[config.mk]
export PLATFORM = asap7
export DESIGN_NAME = cam_tag_ctrl
export DESIGN_NICKNAME = d
export VERILOG_FILES = /design/src/rtl/cam_tag_ctrl.sv
export SDC_FILE = /design/constraint.sdc
export NUM_CORES = 1
export LEC_CHECK = 0
export BUFFER_PORTS_ARGS = -buffer_cell BUFx2_ASAP7_75t_R
export CAP_MARGIN = 30
export CORE_MARGIN = 0.5
export CORE_UTILIZATION = 55
export CORNER = BC
export CTS_CLUSTER_DIAMETER = 50
export DETAILED_ROUTE_END_ITERATION = 10
export GPL_TIMING_DRIVEN = 0
export HOLD_SLACK_MARGIN = 6.0
export PLACE_DENSITY_LB_ADDON = 0.3
export SLEW_MARGIN = 20
export SYNTH_ARGS = -nofsm -noshare
export SYNTH_HDL_FRONTEND = slang
export SYNTH_SLANG_ARGS = --single-unit
[constraint.sdc]
# times in ps, capacitances in fF
create_clock -name clk -period 280 [get_ports clk]
set_input_delay 56 -clock clk [delete_from_list [all_inputs] [get_ports clk]]
set_output_delay 56 -clock clk [all_outputs]
set_load 1 [all_outputs]
[src/rtl/cam_tag_ctrl.sv]
// rtl/cam_tag_ctrl.sv - sequencing controller for a small tag CAM (lookup, allocate, invalidate, flush)
module cam_tag_ctrl #(
    parameter int TAG_W   = 8,
    parameter int ENTRIES = 4,
    parameter int IDX_W   = 2
) (
    input  logic               clk,
    input  logic               rst,
    input  logic               req,
    input  logic [1:0]         op,
    input  logic [TAG_W-1:0]   tag,
    output logic               busy,
    output logic               ack,
    output logic               hit,
    output logic [IDX_W-1:0]   hit_idx,
    output logic               allocated,
    output logic [IDX_W-1:0]   alloc_idx,
    output logic [ENTRIES-1:0] valid,
    output logic               cam_we_n,
    output logic               cam_rd_n,
    output logic [TAG_W-1:0]   cam_din,
    output logic [TAG_W-1:0]   cam_argin,
    output logic [IDX_W-1:0]   cam_addrs,
    input  logic [ENTRIES-1:0] cam_mbits
);

    localparam logic [1:0] OP_LOOKUP = 2'b00;
    localparam logic [1:0] OP_ALLOC  = 2'b01;
    localparam logic [1:0] OP_INVAL  = 2'b10;
    localparam logic [1:0] OP_FLUSH  = 2'b11;

    typedef enum logic [2:0] {
        S_IDLE,
        S_MATCH,
        S_WRITE,
        S_FLUSH,
        S_RESP
    } state_t;

    state_t             state, state_d;
    logic [TAG_W-1:0]   tag_q, tag_d;
    logic [1:0]         op_q, op_d;
    logic [IDX_W-1:0]   rr_ptr, rr_d;
    logic [IDX_W-1:0]   victim_q, victim_d;
    logic [IDX_W-1:0]   flush_cnt, flush_d;
    logic [ENTRIES-1:0] valid_d;
    logic               hit_d, alloc_d, ack_d, we_d;
    logic [IDX_W-1:0]   hit_idx_d, alloc_idx_d, addrs_d;
    logic [TAG_W-1:0]   din_d;

    // Raw CAM hits are qualified by the valid bits so reset/stale FF tags never match
    logic [ENTRIES-1:0] qm;
    logic [IDX_W-1:0]   qm_idx, free_idx;
    logic               any_free;

    assign qm        = cam_mbits & valid;
    assign busy      = (state != S_IDLE);
    assign cam_argin = tag_q;
    assign cam_rd_n  = 1'b0;

    always_comb begin
        qm_idx   = '0;
        free_idx = '0;
        any_free = 1'b0;
        for (int i = ENTRIES - 1; i >= 0; i--) begin
            if (qm[i]) begin
                qm_idx = IDX_W'(i);
            end
            if (!valid[i]) begin
                free_idx = IDX_W'(i);
                any_free = 1'b1;
            end
        end
    end

    always_comb begin
        state_d     = state;
        tag_d       = tag_q;
        op_d        = op_q;
        rr_d        = rr_ptr;
        victim_d    = victim_q;
        flush_d     = flush_cnt;
        valid_d     = valid;
        hit_d       = hit;
        hit_idx_d   = hit_idx;
        alloc_d     = allocated;
        alloc_idx_d = alloc_idx;
        ack_d       = 1'b0;
        we_d        = 1'b0;
        din_d       = cam_din;
        addrs_d     = cam_addrs;
        case (state)
            S_IDLE: begin
                if (req) begin
                    tag_d   = tag;
                    op_d    = op;
                    alloc_d = 1'b0;
                    if (op == OP_FLUSH) begin
                        valid_d = '0;
                        hit_d   = 1'b0;
                        flush_d = '0;
                        we_d    = 1'b1;
                        addrs_d = '0;
                        din_d   = '1;
                        state_d = S_FLUSH;
                    end else begin
                        state_d = S_MATCH;
                    end
                end
            end
            S_MATCH: begin
                if (qm != '0) begin
                    hit_d     = 1'b1;
                    hit_idx_d = qm_idx;
                    if (op_q == OP_INVAL) begin
                        valid_d[qm_idx] = 1'b0;
                    end
                    ack_d   = 1'b1;
                    state_d = S_RESP;
                end else begin
                    hit_d = 1'b0;
                    if (op_q == OP_ALLOC) begin
                        // Round-robin pointer only moves when it actually picked the victim
                        if (any_free) begin
                            victim_d = free_idx;
                        end else begin
                            victim_d = rr_ptr;
                            rr_d     = rr_ptr + 1'b1;
                        end
                        we_d    = 1'b1;
                        addrs_d = victim_d;
                        din_d   = tag_q;
                        state_d = S_WRITE;
                    end else begin
                        ack_d   = 1'b1;
                        state_d = S_RESP;
                    end
                end
            end
            S_WRITE: begin
                valid_d[victim_q] = 1'b1;
                alloc_d           = 1'b1;
                alloc_idx_d       = victim_q;
                ack_d             = 1'b1;
                state_d           = S_RESP;
            end
            S_FLUSH: begin
                if (flush_cnt == IDX_W'(ENTRIES - 1)) begin
                    ack_d   = 1'b1;
                    state_d = S_RESP;
                end else begin
                    flush_d = flush_cnt + 1'b1;
                    we_d    = 1'b1;
                    addrs_d = flush_cnt + 1'b1;
                    din_d   = '1;
                end
            end
            S_RESP: begin
                state_d = S_IDLE;
            end
            default: begin
                state_d = S_IDLE;
            end
        endcase
    end

    always_ff @(posedge clk) begin
        if (rst) begin
            state     <= S_IDLE;
            tag_q     <= '0;
            op_q      <= OP_LOOKUP;
            rr_ptr    <= '0;
            victim_q  <= '0;
            flush_cnt <= '0;
            valid     <= '0;
            hit       <= 1'b0;
            hit_idx   <= '0;
            allocated <= 1'b0;
            alloc_idx <= '0;
            ack       <= 1'b0;
            cam_we_n  <= 1'b0;
            cam_din   <= '0;
            cam_addrs <= '0;
        end else begin
            state     <= state_d;
            tag_q     <= tag_d;
            op_q      <= op_d;
            rr_ptr    <= rr_d;
            victim_q  <= victim_d;
            flush_cnt <= flush_d;
            valid     <= valid_d;
            hit       <= hit_d;
            hit_idx   <= hit_idx_d;
            allocated <= alloc_d;
            alloc_idx <= alloc_idx_d;
            ack       <= ack_d;
            cam_we_n  <= we_d;
            cam_din   <= din_d;
            cam_addrs <= addrs_d;
        end
    end

endmodule

==> flow_summary.toml, run 1 <==
[pwr]
ir_drop_uv = 3890
p_int_w = 0.000428
seqPwrFrac = 0.464
power_leakage_nw = 22.1
switching_power_w = 0.000177
switching_share = 0.292
combPwrFrac = 0.279
clockPowerShare = 0.257
power_density_mw_per_mm2 = 17000

[timing]
tightest_slew_ps = 42.7
rsz0062_at_grt = "no"
setup_slack_ps = 55.9
finalSetupTns_ps = 0
period_share = 0.800
hold_viol = 0
post-route-min-period_ps = 224
fin_skew_ps = 4.20
slew_viol_final = 0
relSlewSlack = 0.867
max_freq_mhz = 4460
finalSetupViolCount = 0

[yosys]
synth_cell_types = 35
syn_area_per_cell_um2 = 0.125
synth_fp_nets = 253
syn_area_um2 = 29.6
ys_seq_area_frac = 0.404
yosys_register_bits = 41
synth_ff_type = "DFFHQNx1"
ys_warn_count = 1
async_flop_share = 0
synthCells = 236

[grt]
grt_overflow = 0
grt_pass1_wl_um = 945
grt_max_degree = 13
grt_pass1_vias = 2151
grt_usage = 0.111

[route]
m3_length_um = 270
antenna_left = 0
drc = 0
drt-m2-wl_um = 223
first_iter_violations = 39
dr_total_vias = 2294
wl_per_cell_um = 1.67
routed-wl-m4_um = 58
wl_um = 574
first_pass_iters = 2
routed_via_density = 6.67

[clock_tree]
path_clk_slew_ps = 29
cts-root-buf = "BUFx2"
clock_latency_ps = 40
cts_setup_buffers = 0
htreeDepth = 2
clk_path_buf_depth = 2
cts_resized = 0
clock-sinks = 41
cts_buffers = 5
cts_tree = "done"
hold_buffers = 0

[die]
core_um2 = 53.1
die_area_um2 = 69.5
start_util = 0.557
die_w_um = 8.34
std_cell_rows = 27
io_pins = 49
fp.dieH_um = 8.34

[min_path]
hold_class = "primary input to flip-flop"

[finish]
area_delta_synth_final_pct = 20.0
drive_gt1_frac = 0.438
layout.nets = 307
antenna_cells = 0

[worst_setup_path]
endpoint_kind = "flip-flop"
startpoint_type = "flip-flop"
cp.required_ps = 310
crit_arrival_ps = 254
worstPathMaxFanout = 10
critPathKind = "flip-flop to flip-flop"

[status]
status = "completed"

[run]
maxCapViolations = 0

[place]
gp_congestion = 0.500
pre_cts_slack_ps = 60.6
portBuffers = 47
dpl.hpwl_um = 431
## flip-flops by register name, summed over array words and instances (netlist names), 2 cells and up
| name | cells |
|---|---|
| cam_argin | 8 |
| hit_idx | 2 |
| op_q | 2 |
| victim_q | 2 |
| alloc_idx | 2 |
| state | 3 |
| valid | 4 |
| rr_ptr | 2 |
| flush_cnt | 2 |
| cam_din | 8 |
| cam_addrs | 2 |
## critical path, cell delays in order, from the launching register on
cell	delay, ps
DFFHQNx1	55
INVx3	17
OR3x2	34
OR5x1	37
BUFx6f	17
AO221x1	23
BUFx6f	16
AOI22x1	11
## cell type report
class,count,area [um^2]
timing repair buffer,47,3.43
sequential,41,12.0
inverter,47,2.14
clock buffer,7,0.919
buffer,12,1.05
fill,278,17.6
tie,1,0.0437
multi-input combinational,135,14.4
tap,54,1.57
## cells by family (layout without fill, tap and decap cells)
| family | Yosys count | in the layout | share of synthesized area |
|---|---|---|---|
| DFF | 41 | 41 | 0.404 |
| and+or+nand+nor | 50 | 50 | 0.154 |
| AOI/OAI and AO/OA | 85 | 85 | 0.333 |
| buffers and inverters | 59 | 113 | 0.108 |
| other | 1 | 1 | 0.00148 |
## synthesized netlist by cell type, types with 2 or more instances
| master | n | area share |
|---|---|---|
| AO221x1 | 3 | 0.015 |
| OR5x1 | 2 | 0.0079 |
| AND4x1 | 2 | 0.0069 |
| NOR2x1 | 4 | 0.012 |
| BUFx3 | 2 | 0.0059 |
| BUFx2 | 8 | 0.020 |
| AOI22x1 | 7 | 0.034 |
| OR2x2 | 6 | 0.018 |
| AND2x2 | 11 | 0.033 |
| AO21x1 | 26 | 0.077 |
| AOI211x1 | 3 | 0.018 |
| INVx2 | 4 | 0.0079 |
| OR3x1 | 3 | 0.0089 |
| INVx1 | 42 | 0.062 |
| AOI21x1 | 4 | 0.016 |
| NAND2x1 | 11 | 0.033 |
| AND5x1 | 2 | 0.0079 |
| BUFx6f | 2 | 0.0099 |
| DFFHQNx1 | 41 | 0.40 |
| OA21x2 | 7 | 0.024 |
| OR4x1 | 2 | 0.0069 |
| OA211x2 | 26 | 0.10 |
| AND3x1 | 6 | 0.018 |
## placed cells by master, fill, tap and decap left out, drive strengths merged
master and n:
OR5 2, AOI21 4, AO22 2, AO21 27
AND4 2, OAI22 1, AO32 1, OR4 2
NOR2 4, INV 47, TIELO 1, AO221 3
OR2 6, AND3 6, OA22 1, AOI211 3
NAND2 11, BUF 66, AND2 11, DFFHQN 41
OA21 7, OA221 1, AO31 1, OR3 4
OAI21 1, OA211 26, AND5 2, AOI22 7
## stage by stage
| step | cells | hold WS (ps) | total power, W | instance area, um^2 | util |
|---|---|---|---|---|---|
| 2_1_floorplan | 236 | 34.3 | 0.000413 | 29.6 | - |
| 3_3_place_gp | 337 | 34.8 | 0.000457 | 34.6 | 0.651 |
| 3_5_place_dp | 337 | 35.1 | 0.000458 | 34.6 | 0.651 |
| 4_1_cts | 344 | 32.7 | 0.000605 | 35.5 | 0.668 |
| 5_1_grt | 344 | 30.4 | 0.000620 | 35.5 | 0.668 |
| 6_report | 344 | 32.9 | 0.000605 | 35.5 | 0.668 |
## final timing paths
check | from | end | slack (ps) | cells past startpoint
worst max-delay path | state[1] | cam_din[7] | 56 | 7
worst min-delay path | tag[4] | cam_argin[4] | 33 | 2
worst max register to register | state[1] | cam_din[7] | 56 | 7
worst min register to register | cam_argin[3] | cam_din[3] | 36 | 1
## per-layer routing
| metal | vias up | track usage | part of all wire |
|---|---|---|---|
| M1 | 919 | - | - |
| M2 | 1199 | 0.258 | 0.39 |
| M3 | 142 | 0.215 | 0.47 |
| M4 | 34 | 0.0243 | 0.10 |
| M5 | 0 | 0.0400 | 0.038 |
| M6 | 0 | 0 | 0 |
| M7 | - | 0 | 0 |
## power groups by stage
| stage | combinational (W) | clock (W) | sequential, W |
|---|---|---|---|
| final | 0.000169 | 0.000155 | 0.000281 |
| after global routing | 0.000177 | 0.000160 | 0.000282 |
| after CTS | 0.000170 | 0.000155 | 0.000280 |
| after detailed placement | 0.000169 | 0 | 0.000289 |
| after global placement | 0.000168 | 0 | 0.000289 |
| after floorplan | 0.000126 | 0 | 0.000287 |
No activity file was read; power rests on OpenSTA's default activity.
==> inputs of run 2 (changes only) <==
- CORE_UTILIZATION: 55 -> 50
- clock period: 280 -> 180 ps (I/O delays scaled with it)
==> flow_summary.toml, run 2 (synthesis results as in run 1) <==
[run]
maxCapViolations = 0

[die]
io_pins = 49
start_util = 0.514
die_w_um = 8.69
die_area_um2 = 75.6
std_cell_rows = 28
fp.dieH_um = 8.69
core_um2 = 57.6

[status]
violations = "negative setup slack"
status = "complete, but fails checks"

[place]
dpl.hpwl_um = 443
portBuffers = 47
pre_cts_slack_ps = -35.1
gp_congestion = 0.511

[clock_tree]
path_clk_slew_ps = 34
cts_buffers = 5
clock_latency_ps = 43
hold_buffers = 0
htreeDepth = 2
cts-root-buf = "BUFx2"
clk_path_buf_depth = 2
clock-sinks = 41
cts_tree = "done"

[worst_setup_path]
endpoint_kind = "flip-flop"
r2r_start = "state[1]"
startpoint_type = "flip-flop"
r2r_slack_ps = -19
crit_arrival_ps = 230
worst_r2r_endpoint = "cam_din[3]"
cp.required_ps = 211
critPathKind = "flip-flop to flip-flop"
r2r_cells = 7
worstPathMaxFanout = 7

[finish]
mostFrequentLayoutCell = "BUFx2"
drive_gt1_frac = 0.542
layout.nets = 335
area_delta_synth_final_pct = 32.5
antenna_cells = 0
final_core_utilization = 0.681
mostFrequentLayoutCells = "BUFx2, INVx1, DFFHQNx1"

[pwr]
power_density_mw_per_mm2 = 24100
power_leakage_nw = 27.0
ir_drop_uv = 4950

[route]
drc = 0
routed_via_density = 6.77
wl_um = 681
antenna_left = 0
dr_total_vias = 2540
first_iter_violations = 42
wl_per_cell_um = 1.82
first_pass_iters = 2

[grt]
grt_pass1_wl_um = 1090
grt_max_degree = 15
grt_pass1_vias = 2364
grt_overflow = 0
grt_usage = 0.115

[timing]
period_share = 1.11
relSlewSlack = 0.875
max_freq_mhz = 5030
fin_skew_ps = 4.93
rsz0062_at_grt = "yes"
setup_slack_ps = -19.0
slew_viol_final = 0
hold_viol = 0
tightest_slew_ps = 39.9
finalSetupViolCount = 17
post-route-min-period_ps = 199

[min_path]
hold_class = "primary input to flip-flop"
min_to = "cam_argin[6]"
whs_path_depth = 2
min_from = "tag[6]"
==> run 2: cell count changes in the layout (fill, tap and decap cells not counted), moves of 2 or more <==
cell / change
INVx1: -3
BUFx6f: +10
AND5x1: -2
NAND2x1: -2
BUFx2: -2
DFFHQNx1: -6
AND5x2: +2
BUFx3: +19
AND3x1: -2
DFFHQNx2: +6
INVx3: +4
NAND2x2: +2
==> run 2: repair_timing <==
| action | in CTS | in global routing |
|---|---|---|
| endpoints found under the setup margin | 20 | 27 |
| setup buffers | 28 | 2 |
| gates resized for setup | 28 | 8 |
| gates cloned | 0 | 0 |
| pin swaps | 9 | 4 |
==> run 2: power breakdown <==
group	total (W)	internal (W)	switching, W
Clock	0.000180	0.0000501	0.000130
Combinational	0.000331	0.000179	0.000152
Sequential	0.000435	0.000409	0.0000262
==> run 2: per-stage QoR <==
| step | setup TNS [ps] | instances | power, W | hold WS, ps | cell area (um^2) |
|---|---|---|---|---|---|
| after global placement | -442 | 339 | 0.000712 | 34.8 | 34.9 |
| after global routing | -239 | 375 | 0.000969 | 9.17 | 39.2 |
| final | -189 | 375 | 0.000946 | 9.76 | 39.2 |
| after detailed placement | -448 | 339 | 0.000715 | 35.2 | 34.9 |
| after floorplan | -239 | 236 | 0.000644 | 34.2 | 29.8 |
| after CTS | -139 | 375 | 0.000938 | 11.5 | 39.1 |
==> run 2: worst max-delay path by stage <==
stage                   from         end  slack [ps]  cells past startpoint
global placement    state[1]  cam_din[5]         -35                      7
floorplan           state[1]  cam_din[3]         -22                      7
global route        state[0]  cam_din[6]         -22                      7
detailed placement  state[1]  cam_din[6]         -35                      7
CTS                 state[0]  cam_din[6]         -15                      7
finish              state[1]  cam_din[3]         -19                      7
==> run 2: layer usage <==
| metal | vias to the layer above | part of all wire | routed length, um | GRT usage |
|---|---|---|---|---|
| M1 | 976 | - | - | - |
| M2 | 1306 | 0.37 | 250 | 0.272 |
| M3 | 220 | 0.48 | 326 | 0.223 |
| M4 | 38 | 0.11 | 76 | 0.0276 |
| M5 | 0 | 0.040 | 27 | 0.0402 |
| M6 | 0 | 0 | 0 | 0 |
| M7 | - | 0 | 0 | 0 |
==> run 2: area by class of cell <==
type                    instances  area (um^2)
fillers                       301         18.3
multi-input cells             135         15.1
flip-flops and latches         41         12.0
repair buffers                 76         6.53
inverters                      47         2.22
well taps                      56         1.63
plain buffers                  11         1.04
clock buffers                   5        0.365
clock inverters                 3        0.262
tie cells                       1       0.0437
==> run 2: worst max-delay path: stages (launching register included) <==
cell and delay (ps):
DFFHQNx2 54, INVx3 8, OR3x2 26, OR5x1 29, BUFx6f 17, AO221x1 23, BUFx6f 17, AOI22x1 11
